[src/rtl/mem_access_ctrl_if.sv]
// mem_access_ctrl_if: pipeline request/response and data-memory bus bundle.
// resp_err exists only when ALIGN_CHECK_EN is defined.
interface mem_access_ctrl_if #(
    parameter int ADDR_W = 16
);
    logic              req_valid;
    logic              req_write;
    logic              req_byte;
    logic              req_signed;
    logic [ADDR_W-1:0] req_addr;
    logic [15:0]       req_wdata;
    logic              req_ready;
    logic              resp_valid;
    logic [15:0]       resp_rdata;
    logic              stall;
    logic [ADDR_W-1:0] mem_addr;
    logic [15:0]       mem_wdata;
    logic [1:0]        mem_write;
    logic [15:0]       mem_rdata;
`ifdef ALIGN_CHECK_EN
    logic              resp_err;
`endif
    modport slave (
        input  req_valid, req_write, req_byte, req_signed, req_addr, req_wdata, mem_rdata,
`ifdef ALIGN_CHECK_EN
        output resp_err,
`endif
        output req_ready, resp_valid, resp_rdata, stall, mem_addr, mem_wdata, mem_write
    );
    modport master (
        output req_valid, req_write, req_byte, req_signed, req_addr, req_wdata, mem_rdata,
`ifdef ALIGN_CHECK_EN
        input  resp_err,
`endif
        input  req_ready, resp_valid, resp_rdata, stall, mem_addr, mem_wdata, mem_write
    );
endinterface

[src/rtl/mem_access_ctrl.sv]
// mem_access_ctrl: data-memory initiator; word/byte loads and stores, byte store as read-modify-write.
// ALIGN_CHECK_EN: misaligned word accesses answer at once with resp_err and no memory access.
module mem_access_ctrl #(
    parameter int ADDR_W  = 16,
    parameter int MEM_LAT = 1
) (
    input logic          clk,
    input logic          reset,
    mem_access_ctrl_if.slave bus
);
    localparam int CW = $clog2(MEM_LAT + 1);
    typedef enum logic [1:0] {IDLE, RD_WAIT, WR, RESP} state_t;
    state_t            state, nxt;
    logic [CW-1:0]     cnt;
    logic [ADDR_W-1:0] addr_q;
    logic [15:0]       wdata_q, rdata_q;
    logic              write_q, byte_q, signed_q, mis, last;
`ifdef ALIGN_CHECK_EN
    logic              err_q;
    assign mis          = ~bus.req_byte & bus.req_addr[0];
    assign bus.resp_err = err_q;
`else
    assign mis = 1'b0;
`endif
    assign last           = cnt == CW'(1);
    assign bus.req_ready  = state == IDLE;
    assign bus.resp_valid = state == RESP;
    assign bus.stall      = bus.req_valid & ~bus.resp_valid;
    assign bus.mem_write  = {1'b0, state == WR};
    assign bus.mem_addr   = addr_q;
    assign bus.mem_wdata  = wdata_q;
    assign bus.resp_rdata = rdata_q;
    always_ff @(posedge clk or posedge reset) begin
        if (reset) state <= IDLE;
        else       state <= nxt;
    end
    always_comb begin
        nxt = state;
        case (state)
            IDLE:    if (bus.req_valid) nxt = mis ? RESP : (bus.req_write & ~bus.req_byte) ? WR : RD_WAIT;
            RD_WAIT: if (last) nxt = write_q ? WR : RESP;
            WR:      nxt = RESP;
            default: nxt = IDLE;
        endcase
    end
    always_ff @(posedge clk or posedge reset) begin
        if (reset) begin
            cnt      <= '0;
            addr_q   <= '0;
            wdata_q  <= '0;
            rdata_q  <= '0;
            write_q  <= 1'b0;
            byte_q   <= 1'b0;
            signed_q <= 1'b0;
`ifdef ALIGN_CHECK_EN
            err_q    <= 1'b0;
`endif
        end else if (state == IDLE && bus.req_valid) begin
            if (!mis) addr_q <= bus.req_addr;
            wdata_q  <= bus.req_wdata;
            write_q  <= bus.req_write;
            byte_q   <= bus.req_byte;
            signed_q <= bus.req_signed;
            cnt      <= CW'(MEM_LAT);
`ifdef ALIGN_CHECK_EN
            err_q    <= mis;
            if (mis) rdata_q <= '0;
`endif
        end else if (state == RD_WAIT) begin
            cnt <= cnt - 1'b1;
            // byte store keeps byte A+1 by writing back the low half just read
            if (last && write_q) wdata_q <= {wdata_q[7:0], bus.mem_rdata[7:0]};
            else if (last) rdata_q <= byte_q ? {{8{signed_q & bus.mem_rdata[15]}}, bus.mem_rdata[15:8]} : bus.mem_rdata;
        end
    end
endmodule

[src/flat_wrapper.sv]
// flat-port wrapper written by rule: the top's interface ports become plain ports
module mem_access_ctrl_flat 
#(
    parameter int ADDR_W  = 16,
    parameter int MEM_LAT = 1
)
  (clk, reset, bus_req_valid, bus_req_write, bus_req_byte, bus_req_signed, bus_req_addr, bus_req_wdata, bus_mem_rdata, bus_req_ready, bus_resp_valid, bus_resp_rdata, bus_stall, bus_mem_addr, bus_mem_wdata, bus_mem_write);
  mem_access_ctrl_if #(.ADDR_W(ADDR_W)) bus_i ();
  input logic clk;
  input logic reset;
  input wire logic [$bits(bus_i.req_valid)-1:0] bus_req_valid;
  input wire logic [$bits(bus_i.req_write)-1:0] bus_req_write;
  input wire logic [$bits(bus_i.req_byte)-1:0] bus_req_byte;
  input wire logic [$bits(bus_i.req_signed)-1:0] bus_req_signed;
  input wire logic [$bits(bus_i.req_addr)-1:0] bus_req_addr;
  input wire logic [$bits(bus_i.req_wdata)-1:0] bus_req_wdata;
  input wire logic [$bits(bus_i.mem_rdata)-1:0] bus_mem_rdata;
  output wire logic [$bits(bus_i.req_ready)-1:0] bus_req_ready;
  output wire logic [$bits(bus_i.resp_valid)-1:0] bus_resp_valid;
  output wire logic [$bits(bus_i.resp_rdata)-1:0] bus_resp_rdata;
  output wire logic [$bits(bus_i.stall)-1:0] bus_stall;
  output wire logic [$bits(bus_i.mem_addr)-1:0] bus_mem_addr;
  output wire logic [$bits(bus_i.mem_wdata)-1:0] bus_mem_wdata;
  output wire logic [$bits(bus_i.mem_write)-1:0] bus_mem_write;
  assign bus_i.req_valid = bus_req_valid;
  assign bus_i.req_write = bus_req_write;
  assign bus_i.req_byte = bus_req_byte;
  assign bus_i.req_signed = bus_req_signed;
  assign bus_i.req_addr = bus_req_addr;
  assign bus_i.req_wdata = bus_req_wdata;
  assign bus_i.mem_rdata = bus_mem_rdata;
  assign bus_req_ready = bus_i.req_ready;
  assign bus_resp_valid = bus_i.resp_valid;
  assign bus_resp_rdata = bus_i.resp_rdata;
  assign bus_stall = bus_i.stall;
  assign bus_mem_addr = bus_i.mem_addr;
  assign bus_mem_wdata = bus_i.mem_wdata;
  assign bus_mem_write = bus_i.mem_write;
  mem_access_ctrl #(.ADDR_W(ADDR_W), .MEM_LAT(MEM_LAT)) u_core (.clk(clk), .reset(reset), .bus(bus_i));
endmodule
[config.mk]
export PLATFORM = asap7
export DESIGN_NAME = mem_access_ctrl_flat
export DESIGN_NICKNAME = d
export VERILOG_FILES = /design/src/rtl/mem_access_ctrl_if.sv /design/src/rtl/mem_access_ctrl.sv /design/src/flat_wrapper.sv
export SDC_FILE = /design/constraint.sdc
export NUM_CORES = 1
export LEC_CHECK = 0
export BUFFER_PORTS_ARGS = -buffer_cell BUFx2_ASAP7_75t_R
export CAP_MARGIN = 20
export CORE_ASPECT_RATIO = 0.7
export CORE_UTILIZATION = 40
export CORNER = BC
export DETAILED_ROUTE_END_ITERATION = 12
export GPL_ROUTABILITY_DRIVEN = 0
export PLACE_DENSITY = 0.77
export SLEW_MARGIN = 20
export SYNTH_ARGS = -nofsm -noshare
export SYNTH_HDL_FRONTEND = slang
export SYNTH_SLANG_ARGS = --single-unit
[constraint.sdc]
# times in ps, capacitances in fF
create_clock -name clk -period 220 [get_ports clk]
set_clock_uncertainty 20 [all_clocks]
set_input_delay 11 -clock clk [delete_from_list [all_inputs] [get_ports clk]]
set_output_delay 11 -clock clk [all_outputs]
set_load 3 [all_outputs]
## Word level (Yosys, flattened, before mapping)

Index checks and enable logic that the tools add are counted.

- Input port bits: 54
- Bits in writable memories: 0
- ROM bits: 0
- Logic and storage cells: 40
- Latch bits: 0
- Memories: 0
- Output and inout port bits: 53
- Bits in registers: 54

- Add/subtract/negate cells: 1
- Multipliers: 0
- Equal/unequal tests: 5
- Bitwise gates (word level): 7
- Muxes and demuxes: 11
- Divide/modulo/power cells: 0
- Shift-type cells: 0
- Magnitude comparators: 0
- Reductions and logical operators: 8

Operators by type and width:

| cell | count |
|---|---|
| 16-bit 2-to-1 mux | 4 |
| 2-bit 2-to-1 mux | 3 |
| 2-bit case mux with 3 select lines | 1 |
| 2-bit == test (second input constant) | 2 |
| 1-bit inverter | 4 |
| 2-bit AND reduction | 2 |
| 4-bit AND reduction | 1 |
| 2-bit nonzero test | 2 |
| 1-bit AND | 3 |
| 1-bit 2-to-1 mux | 3 |
| 2-bit by 1-bit == test with 1-bit output (second input constant) | 1 |
| 1-bit logical AND | 2 |
| 2-bit logical NOT | 1 |
| 2-bit by 1-bit inequality test with 1-bit output (second input constant) | 1 |
| 2-bit inequality test (second input constant) | 1 |
| 1-bit subtractor (second input constant) | 1 |

## Longest topological paths before layout

Gate-level depths: netlist of the first run.

- Word-level depth: 5
- Depth in mapped cells: 6

## Worst setup path before layout of the first run

Ideal clock, no wire load.

- Kind: register to register
- Start: reg u_core.state[0]
- End: reg u_core.wdata_q[10], in the netlist u_core.bus.mem_wdata[10]
- Data arrival time: 149.9 ps
- Setup time: 14.8 ps
- Stages on the path, launching flop included: 6
- Required time: 185.2 ps
- Setup slack: 35.3 ps
- Cells stage by stage: DFFASRHQNx1 > BUFx6f > NOR2x2 > AND3x2 > BUFx6f > AO221x2

- Word-level cells in the longest chain between the ends: 4

Ends and longest elaborated chain:

| what | line | RTL |
|---|---|---|
| start, declared | mem_access_ctrl.sv:13 | `state_t state, nxt;` |
| start signal, assigned | mem_access_ctrl.sv:35 | `else state <= nxt;` |
| 2-bit logical NOT | mem_access_ctrl.sv:58 | `end else if (state == IDLE && bus.req_valid) begin` |
| 1-bit logical AND | mem_access_ctrl.sv:58 |  |
| 2-bit nonzero test (no line) | - |  |
| 2-bit AND reduction (no line) | - |  |
| end signal, assigned | mem_access_ctrl.sv:60 | `wdata_q <= bus.req_wdata;` |
| end signal, assigned | mem_access_ctrl.sv:72 | `if (last && write_q) wdata_q <= {wdata_q[7:0], bus.mem_rdata[7:0]};` |
| end, declared | mem_access_ctrl.sv:16 | `logic [15:0] wdata_q, rdata_q;` |

Parallel ways exist; a longest one is shown, timed or not.
A chain may end at the register's enable or synchronous reset.

## Worst setup path in the final report of the first run

- Start: reg u_core.state[0]
- End: out bus_req_ready

- Word-level cells in the longest chain between the ends: 1

Ends and longest elaborated chain:

| what | line | RTL |
|---|---|---|
| 2-bit logical NOT | mem_access_ctrl.sv:26 | `assign bus.req_ready = state == IDLE;` |
| end, declared | flat_wrapper.sv:18 | `output wire logic [$bits(bus_i.req_ready)-1:0] bus_req_ready;` |

No other way between the ends.

==> results of run 1 <==
==> how the worst min path moves through the flow <==
stage / end / slack [ps]
2_1_floorplan: u_core.bus.mem_wdata[0] / 0.7
3_3_place_gp: u_core.bus.mem_wdata[2] / 14
3_5_place_dp: u_core.bus.mem_wdata[2] / 14
4_1_cts: u_core.bus.mem_wdata[3] / -28
5_1_grt: u_core.bus.mem_wdata[2] / 1
6_report: u_core.bus.mem_wdata[3] / 0.9
==> registers in the layout, summed over array words and instances, names as in the netlist <==
signal	flops
u_core.bus.mem_addr	16
u_core.bus.mem_wdata	16
u_core.bus.resp_rdata	16
u_core.state	2
u_core.byte_q	1
u_core.cnt	1
u_core.signed_q	1
u_core.write_q	1
==> power by group through the flow <==
stage | sequential (mW) | clock [mW] | combinational [mW]
floorplan | 0.725 | 0 | 1.10
global placement | 0.762 | 0 | 1.35
detailed placement | 0.766 | 0 | 1.36
CTS | 0.754 | 0.227 | 1.43
global route | 0.756 | 0.237 | 1.57
finish | 0.746 | 0.227 | 1.51
==> what timing repair did <==
item                                    in CTS  in global routing
gates resized for setup                      0                  0
endpoints found under the setup margin       0                  1
hold endpoints to repair                   108                 28
setup buffers                                0                  3
hold buffers                               103                 63
==> tightest hold or removal path: stages <==
cell and delay (ps):
BUFx2 10, BUFx2 12, BUFx2 12, BUFx2 13, AO221x2 21
==> placed cells by master, fill, tap and decap left out, types with 2 or more instances in the layout <==
cell type	n
AO221x1	5
NAND2x1	3
AND2x2	25
NOR2x1	2
TIEHIx1	54
AO221x2	10
BUFx4	5
AND3x1	2
OA21x2	40
INVx1	58
OR2x2	18
AO31x2	18
BUFx2	272
DFFASRHQNx1	54
BUFx6f	4
AO22x1	7
BUFx3	11
AO21x1	10
==> metal layers <==
| layer | routed length [µm] | vias up | share of wire (%) |
|---|---|---|---|
| M1 | - | 1519 | - |
| M2 | 409 | 2058 | 35 |
| M3 | 569 | 312 | 49 |
| M4 | 151 | 51 | 13 |
| M5 | 41 | 0 | 3.5 |
| M6 | 0 | 0 | 0 |
| M7 | 0 | - | 0 |
==> layout make-up <==
class | instances | area (µm²)
Clock buffer | 8 | 0.991
Fill cell | 505 | 35.5
Inverter | 58 | 2.54
Multi-Input combinational cell | 148 | 18.0
Sequential cell | 54 | 20.5
Tap cell | 62 | 1.81
Tie cell | 55 | 2.41
Timing Repair Buffer | 286 | 21.3
==> cells by family (layout without fill, tap and decap cells) <==
| family | Yosys count | count (layout) | synth area share [%] |
|---|---|---|---|
| other | 2 | 55 | 0.204 |
| AO/OA/AOI/OAI | 93 | 93 | 30.1 |
| AND/OR/NAND/NOR | 55 | 55 | 11.9 |
| buffers and inverters | 77 | 352 | 10.0 |
| flip-flops | 54 | 54 | 47.7 |
==> per-stage QoR <==
step | total power, mW | utilization [%] | setup slack (ps)
finish | 2.49 | 65.5 | 11.6
global route | 2.57 | 65.5 | 3.22
CTS | 2.41 | 60.8 | 4.11
detailed placement | 2.13 | 52.5 | 15.7
global placement | 2.11 | 52.5 | 22.7
floorplan | 1.82 | - | 35.3
==> metrics.md, run 1 <==
| Metric | Value |
|---|---|
| VDD IR max | `9.09 mV` |
| Syn Inst Count | `281` |
| Setup crit start | `u_core.state[0]` |
| Buf/Inv on CP | `3` |
| RSZ-0062 raised after global routing | `no` |
| Arr. time, crit path | `177 ps` |
| Placed insts | `494` |
| CP Max Fanout | `7` |
| Worst Setup Start Kind | `register` |
| Fin area | `67.5 µm²` |
| Synth top area share | `47.7%` |
| Area post-placement | `54.1 µm²` |
| Core Area | `103 µm²` |
| Slew @ Worst Pin | `74.2 ps` |
| GR Util M3 | `16.7%` |
| Worst hold margin | `0.924 ps` |
| Cells along the critical path | `BUFx3 > NAND2x1 > INVx1 > BUFx2` |
| M2 Use GR | `19.4%` |
| Min-delay src | `bus_mem_rdata[3]` |
| Seq pwr share | `30.0%` |
| HPWL Detailed | `758 µm` |
| Final setup fails | `0` |
| Slowest cell on crit path | `DFFASRHQNx1` |
| Top post-synthesis cells by count | `INVx1, DFFASRHQNx1, OA21x2` |
| Post-Syn Area per Cell | `0.153 µm²` |
| Number of diodes | `0` |
| Min Tclk post-route | `208 ps` |
| Vias | `3,940` |
| Grt peak-use layer | `M2` |
| Critical Path Stages | `4` |
| Worst R2R Path Depth | `5` |
| Die ar. | `153 µm²` |
| Final TNS setup | `0 ps` |
| Worst Path Required | `189 ps` |
| Max Clock Freq | `4800 MHz` |
| Top delay family on crit path | `flip-flops` |
| Vias in the first global route | `3,515` |
| Tcrit/Tclk final | `94.7%` |
| Total gr overflow | `0` |
| Flop-to-flop setup slack | `17 ps` |
| WL per Instance | `1.75 µm` |
| CTS clk-pin slew, worst paths | `23 ps` |
| Critical Path Max Stage Delay | `68 ps` |
| Netlist cell types | `27` |
| Reg2reg start | `u_core.state[0]` |
| Layout cell share with drive strength beyond 1 | `67.5%` |
| Critical Path End Type | `primary output` |
| Maximum root-to-sink buffer count | `2` |
| Pwr Density | `36,800 nW/µm²` |
| Nets | `662` |
| Top cell type by total area after synthesis | `DFFASRHQNx1` |
| Post-synthesis sequential area ratio | `47.7%` |
| Row cnt | `31` |
| Leak pwr | `33.6 nW` |
| Outcome | `completed` |
| Most common cell in the netlist | `INVx1` |
| Combinational share of power | `60.9%` |
| CTS Root Cell | `BUFx4` |
| Final Hold Fails | `0` |
| WS Path Type | `register to primary output` |
| Largest cells by area after synthesis | `DFFASRHQNx1, AO31x2, OA21x2, INVx1, AND2x2` |
| Worst rel slew slack | `76.8%` |
| Gr usage total | `8.51%` |
| Antenna Nets Post-Route | `0` |
| Cell Count, Final, Fillers Out | `671` |
| Clock Latency Late Sink | `46 ps` |
| Hold Path Class | `input pin to register` |
| Worst setup path endpoint | `bus_req_ready` |
| Largest net degree at the start of global routing | `29` |
| Final Max Slew Viols | `0` |
| First-pass GRT wire length | `1660 µm` |
| CTS sink cnt | `54` |
| DRC | `0` |
| CTS buffer count | `5` |
| I/O pin total | `107` |
| Die height | `10.7 µm` |
| Htree depth | `2` |
| Post-Syn Area | `42.9 µm²` |
| GR Util M4 | `3.57%` |
| YS warnings | `1` |
| Synth-to-layout area growth | `57.5%` |
| Hold depth | `5` |
| Vias per cell | `5.87` |
| CTS tree | `done` |
| Ys flop type | `DFFASRHQNx1` |
| Switching Share | `38.6%` |
| First DRT Iteration DRCs | `86` |
| Synth Register Bits | `54` |
| P_int | `1.53 mW` |
| Reg-to-reg critical path endpoint | `u_core.bus.mem_wdata[10]` |
| Switching power | `0.959 mW` |
| Clock power share | `9.1%` |
| Final WL | `1170 µm` |
| Input/output buffers | `105` |
| Initial Util | `41.6%` |
| Max-Cap Viols | `0` |
| Async S/R FF share, synth | `100%` |
| Die outline width | `14.4 µm` |
| Drt pass-1 iters | `4` |
No activity file was read; power rests on OpenSTA's default activity.
==> inputs of run 2 (changes only) <==
CORE_UTILIZATION = 45   (was 40)
PLACE_DENSITY = 0.83   (was 0.77)
==> run 2 against run 1 <==
Sequential power is essentially flat. First-iteration DRC count is 33% higher. Power decreased by 1.8%. Worst hold slack worse by 2.5 ps. Setup slack lost 3.6 ps. Clock power fell by 11%. The run now ends with negative hold slack unresolved. Maximum frequency shrank 1.7%. Global-route usage up 1.1 points. Count of clock-buffer cells in the layout shrank 2. Via count up 1.6%. Largest cell class unchanged. Register-to-register slack got worse by 9 ps.
==> metrics.md, run 2 (synthesis gave the netlist of run 1 again) <==
| Metric | Value |
|---|---|
| Vias | `4,002 (+1.6%)` |
| Leak pwr | `32.8 nW (-2.4%)` |
| Row cnt | `29 (-6.5%)` |
| Hold Path Class | `input pin to asynchronous set/reset pin` |
| Initial Util | `47.2% (+5.6 points)` |
| CTS buffer count | `5 (unchanged)` |
| VDD IR max | `8.70 mV (-4.3%)` |
| Antenna Nets Post-Route | `0 (unchanged)` |
| Grt peak-use layer | `M2` |
| I/O pin total | `107 (unchanged)` |
| Slew @ Worst Pin | `136 ps (+62.1 ps)` |
| Worst Setup Start Kind | `register` |
| RSZ-0062 raised after global routing | `no` |
| Worst rel slew slack | `57.4% (-19 points)` |
| Setup repair bufs after CTS | `0 (unchanged)` |
| Worst Path Required | `232 ps (+43 ps)` |
| Maximum root-to-sink buffer count | `2 (unchanged)` |
| Failing checks | `negative hold slack` |
| Die ar. | `139 µm² (-9.3%)` |
| Critical Path Max Stage Delay | `62 ps (-6 ps)` |
| Nets | `656 (-0.91%)` |
| Worst R2R Path Depth | `3 (-2)` |
| GR Util M4 | `4.34% (+0.76 points)` |
| Vias per cell | `6.05 (+3.1%)` |
| WS Path Type | `register to register` |
| Layout cell share with drive strength beyond 1 | `67.2% (-0.32 points)` |
| Final TNS setup | `0 ps (unchanged)` |
| Clock Latency Late Sink | `44 ps (-2 ps)` |
| First-pass GRT wire length | `1670 µm (+0.48%)` |
| Vias in the first global route | `3,451 (-1.8%)` |
| GR Util M3 | `18.7% (+2.0 points)` |
| Input/output buffers | `105 (unchanged)` |
| Cts repair resizes | `0 (unchanged)` |
| Reg2reg start | `u_core.state[1]` |
| Die outline width | `13.7 µm (-4.9%)` |
| Final WL | `1200 µm (+2.7%)` |
| CP Max Fanout | `20 (+13)` |
| Drt pass-1 iters | `4 (unchanged)` |
| Fin area | `66.5 µm² (-1.5%)` |
| Total gr overflow | `0 (unchanged)` |
| Area post-placement | `53.8 µm² (-0.70%)` |
| Gr usage total | `9.57% (+1.1 points)` |
| Critical Path Stages | `3 (-1)` |
| WL per Instance | `1.82 µm (+4.3%)` |
| HPWL Detailed | `740 µm (-2.5%)` |
| Buf/Inv on CP | `1 (-2)` |
| Final Hold Fails | `2 (+2)` |
| Reg-to-reg critical path endpoint | `u_core.bus.mem_wdata[5]` |
| Worst setup path endpoint | `u_core.bus.mem_wdata[5]` |
| CTS sink cnt | `54 (unchanged)` |
| Commonest non-fill, non-tap cell in the layout | `BUFx2` |
| M2 Use GR | `21.5% (+2.1 points)` |
| Max-Cap Viols | `0 (unchanged)` |
| Worst hold margin | `-1.59 ps (-2.52 ps)` |
| Slowest cell on crit path | `DFFASRHQNx1` |
| Setup crit start | `u_core.state[1]` |
| CTS clk-pin slew, worst paths | `23 ps (about the same)` |
| Synth-to-layout area growth | `55.2%` |
| Cells along the critical path | `BUFx3 > AND3x2 > AO221x2` |
| First DRT Iteration DRCs | `114 (+33%)` |
| Core Area | `90.9 µm² (-12%)` |
| Die height | `10.2 µm (-4.7%)` |
| Tcrit/Tclk final | `96.4% (+1.6 points)` |
| CTS tree | `done` |
| Final Max Slew Viols | `0 (unchanged)` |
| Final setup fails | `0 (unchanged)` |
| Number of diodes | `0 (unchanged)` |
| Pwr Density | `36,700 nW/µm² (-0.30%)` |
| Outcome | `finished with violations` |
| Min Tclk post-route | `212 ps (+3.63 ps)` |
| Htree depth | `2 (unchanged)` |
| Critical Path End Type | `register` |
| Max Clock Freq | `4720 MHz (-1.7%)` |
| Most frequent cells in the layout | `BUFx2, INVx1, DFFASRHQNx1, TIEHIx1, OA21x2` |
| Flop-to-flop setup slack | `8 ps (-9 ps)` |
| Largest net degree at the start of global routing | `55 (+90%)` |
| CTS Root Cell | `BUFx4` |
| Arr. time, crit path | `224 ps (+47 ps)` |
| Top delay family on crit path | `flip-flops` |
| DRC | `0 (unchanged)` |
==> run 2: through the flow <==
| stage | hold slack, ps | total power, mW | utilization [%] | instances | worst slack [ps] |
|---|---|---|---|---|---|
| 3_5_place_dp | 13.8 | 2.11 | 59.1 | 489 | 15.3 |
| 4_1_cts | -27.4 | 2.38 | 68.2 | 599 | 11.0 |
| 6_report | -1.59 | 2.44 | 73.2 | 661 | 7.95 |
| 3_3_place_gp | 13.6 | 2.10 | 59.1 | 489 | 18.3 |
| 5_1_grt | -0.410 | 2.51 | 73.2 | 661 | 3.78 |
| 2_1_floorplan | 0.716 | 1.82 | - | 334 | 35.3 |
==> run 2: how the worst min path moves through the flow <==
stage	startpoint	to	slack, ps	cells past startpoint
CTS	bus_req_wdata[10]	u_core.bus.mem_wdata[10]	-27	3
global placement	bus_mem_rdata[4]	u_core.bus.mem_wdata[4]	14	2
finish	reset	u_core.bus.mem_wdata[13]	-2	5
global route	bus_mem_rdata[2]	u_core.bus.mem_wdata[2]	-0.4	5
floorplan	bus_mem_rdata[0]	u_core.bus.mem_wdata[0]	0.7	1
detailed placement	bus_mem_rdata[2]	u_core.bus.mem_wdata[2]	14	2
==> run 2: layout make-up <==
class                      instances  area [µm²]
inverter                          58        2.54
timing repair buffer             280        20.6
tap                               58        1.69
clock inverter                     2       0.146
clock buffer                       6       0.685
sequential                        54        20.5
multi-input combinational        148        18.0
fill                             399        24.4
tie                               55        2.41
==> run 2: per-layer routing <==
metal / wire length, µm / up-vias
M1: - / 1507
M2: 398 / 2110
M3: 594 / 328
M4: 170 / 57
M5: 41 / 0
M6: 0 / 0
M7: 0 / -
==> run 2: tightest hold or removal path, stage by stage <==
cell   delay [ps]
BUFx2          11
BUFx2          12
BUFx2          12
INVx1           5
BUFx3          44
==> run 2: power by group <==
part           leakage (nW)  internal [mW]  switching [mW]
Clock                 0.631         0.0805           0.121
Sequential             6.45          0.659          0.0893
Combinational          25.7          0.734           0.759
Total                  32.8           1.47           0.970
==> run 2: timing repair <==
item	4_1_cts	5_1_grt
hold buffers	102	62
hold endpoints to repair	108	80
endpoints found under the setup margin	0	0
==> inputs of run 3 (changes only) <==
==> constraint.sdc (replaced) <==
# times in ps, capacitances in fF
create_clock -name clk -period 220 [get_ports clk]
set_clock_uncertainty 20 [all_clocks]
set_input_delay 0 -clock clk [delete_from_list [all_inputs] [get_ports clk]]
set_output_delay 0 -clock clk [all_outputs]
set_load 3 [all_outputs]
==> run 3 against run 2 <==
Maximum frequency down 1.7%. Register-to-register slack worse by 4 ps. Worst hold slack worse by 0.057 ps. First-iteration DRC count down 2.6%. Largest cell class unchanged. Core utilization up 4.9 points. Global-route usage up 0.063 points. Clock power about the same. Die area unchanged. Final cell count up 9.1%. Design area up 6.7%. Critical path type unchanged. Via count up 8.0%. The flow still finishes with violations (negative hold slack). Count of clock-buffer cells in the layout unchanged.
==> metrics.md, run 3 (synthesis gave the netlist of run 1 again) <==
| Metric | Value |
|---|---|
| Outcome | `finished with violations` |
| Failing checks | `negative hold slack` |
| Vias | `4,324 (+8.0%)` |
| Worst hold margin | `-1.65 ps (-0.0565 ps)` |
| Leak pwr | `35.7 nW (+8.8%)` |
| Most frequent cells in the layout | `BUFx2, INVx1, DFFASRHQNx1, TIEHIx1, OA21x2` |
| Buf/Inv on CP | `2 (+1)` |
| Maximum root-to-sink buffer count | `2 (unchanged)` |
| Min Tclk post-route | `216 ps (+3.62 ps)` |
| Commonest non-fill, non-tap cell in the layout | `BUFx2` |
| Htree depth | `2 (unchanged)` |
| Final setup fails | `0 (unchanged)` |
| Area post-placement | `53.8 µm² (unchanged)` |
| Initial Util | `47.2% (unchanged)` |
| Routed M3 length | `642 µm (+8.1%)` |
| Worst rel slew slack | `59.4% (+2.0 points)` |
| Final Hold Fails | `4 (+2)` |
| Tcrit/Tclk final | `98.0% (+1.6 points)` |
| Cells along the critical path | `BUFx4f > AND3x2 > AO221x2 > BUFx2` |
| CTS Root Cell | `BUFx4` |
| Placed insts | `489 (unchanged)` |
| Antenna Nets Post-Route | `0 (unchanged)` |
| Row cnt | `29 (unchanged)` |
| Total gr overflow | `0 (unchanged)` |
| Dpl ws | `15.3 ps (unchanged)` |
| Hold Path Class | `input pin to asynchronous set/reset pin` |
| CTS clk-pin slew, worst paths | `23 ps (about the same)` |
| Slew @ Worst Pin | `130 ps (-6.26 ps)` |
| Final TNS setup | `0 ps (unchanged)` |
| WS Path Type | `register to register` |
| Worst Path Required | `232 ps (about the same)` |
| Flop-to-flop setup slack | `4 ps (-4 ps)` |
| Nets | `716 (+9.1%)` |
| CP Max Fanout | `20 (unchanged)` |
| Setup crit start | `u_core.state[1]` |
| Worst setup path endpoint | `u_core.bus.mem_wdata[10]` |
| Final setup margin | `4.33 ps (-3.62 ps)` |
| Layout cell share with drive strength beyond 1 | `70.1% (+3.0 points)` |
| M2 WL | `400 µm (+0.50%)` |
| CTS sink cnt | `54 (unchanged)` |
| Input/output buffers | `105 (unchanged)` |
| Core Area | `90.9 µm² (unchanged)` |
| Clock Latency Late Sink | `44 ps (about the same)` |
| Reg-to-reg critical path endpoint | `u_core.bus.mem_wdata[10]` |
| Max Clock Freq | `4640 MHz (-1.7%)` |
| Power, Total | `2.69 mW (+10%)` |
| RSZ-0062 raised after global routing | `no` |
| Number of diodes | `0 (unchanged)` |
| Arr. time, crit path | `228 ps (+4 ps)` |
| First DRT Iteration DRCs | `111 (-2.6%)` |
| Max-Cap Viols | `0 (unchanged)` |
| Pwr Density | `37,900 nW/µm² (+3.2%)` |
| Vias in the first global route | `3,468 (+0.49%)` |
| Worst R2R Path Depth | `4 (+1)` |
| M4 wire len | `185 µm (+8.8%)` |
| Final Max Slew Viols | `0 (unchanged)` |
| WL per Instance | `1.77 µm (-3.0%)` |
| Slowest cell on crit path | `DFFASRHQNx1` |
| DRC | `0 (unchanged)` |
| Top delay family on crit path | `flip-flops` |
| Critical Path Stages | `4 (+1)` |
| HPWL Detailed | `740 µm (unchanged)` |
| CTS buffer count | `5 (unchanged)` |
| Reg2reg start | `u_core.state[1]` |
| Die outline width | `13.7 µm (unchanged)` |
| Synth-to-layout area growth | `65.5%` |
| Gr usage total | `9.63% (+0.063 points)` |
| Vias per cell | `6.00 (-0.95%)` |
| Cell Count, Final, Fillers Out | `721 (+9.1%)` |
| Worst Setup Start Kind | `register` |
| I/O pin total | `107 (unchanged)` |
| Die ar. | `139 µm² (unchanged)` |
| Layout Utilization | `78.1% (+4.9 points)` |
| CTS tree | `done` |
| Drt pass-1 iters | `4 (unchanged)` |
| Final WL | `1270 µm (+5.8%)` |
| Largest net degree at the start of global routing | `55 (unchanged)` |
| Fin area | `71.0 µm² (+6.7%)` |
| Critical Path End Type | `register` |
| VDD IR max | `9.16 mV (+5.3%)` |
| First-pass GRT wire length | `1670 µm (+0.12%)` |
| Critical Path Max Stage Delay | `62 ps (about the same)` |
| Die height | `10.2 µm (unchanged)` |
==> run 3: cell types whose count changed in the layout (fill, tap and decap cells not counted), sizes merged <==
| cell | delta |
|---|---|
| BUF | +60 |
==> run 3: per-layer routing <==
metal	GRT usage (%)	up-vias
M1	-	1627
M2	21.7	2266
M3	19.0	364
M4	4.34	65
M5	2.06	2
M6	0	0
M7	0	-
==> run 3: worst register-to-register path, stage by stage (launching register included) <==
cell,delay (ps)
DFFASRHQNx1,62
BUFx4f,35
AND3x2,44
AO221x2,31
BUFx2,13
==> run 3: area by class of cell <==
type / count / area, µm²
inverters: 58 / 2.54
clock buffers: 6 / 0.685
well taps: 58 / 1.69
fillers: 375 / 19.9
multi-input cells: 148 / 18.0
tie cells: 55 / 2.41
clock inverters: 2 / 0.146
repair buffers: 340 / 25.0
flip-flops and latches: 54 / 20.5
==> run 3: how the worst min path moves through the flow <==
stage / startpoint / end / slack [ps] / cells after the start
final: reset / u_core.bus.mem_wdata[13] / -2 / 6
after global routing: bus_mem_rdata[7] / u_core.bus.mem_wdata[7] / 2 / 6
after CTS: bus_req_wdata[13] / u_core.bus.mem_wdata[13] / -40 / 3
after detailed placement: bus_mem_rdata[2] / u_core.bus.mem_wdata[2] / 3 / 2
after global placement: bus_mem_rdata[4] / u_core.bus.mem_wdata[4] / 3 / 2
after floorplan: bus_mem_rdata[0] / u_core.bus.mem_wdata[0] / -10 / 1
==> run 3: report_power, final <==
group	internal [mW]	switching, mW	total, mW
clock	0.0805	0.120	0.200
combinational	0.917	0.826	1.74
sequential	0.659	0.0872	0.746
==> run 3: repair_timing <==
action                                 4_1_cts  5_1_grt
endpoints found under the hold margin      108       88
hold buffers                               103      119
gates resized for setup                      0        1
setup buffers                                0        2
setup endpoints to repair                    0       14
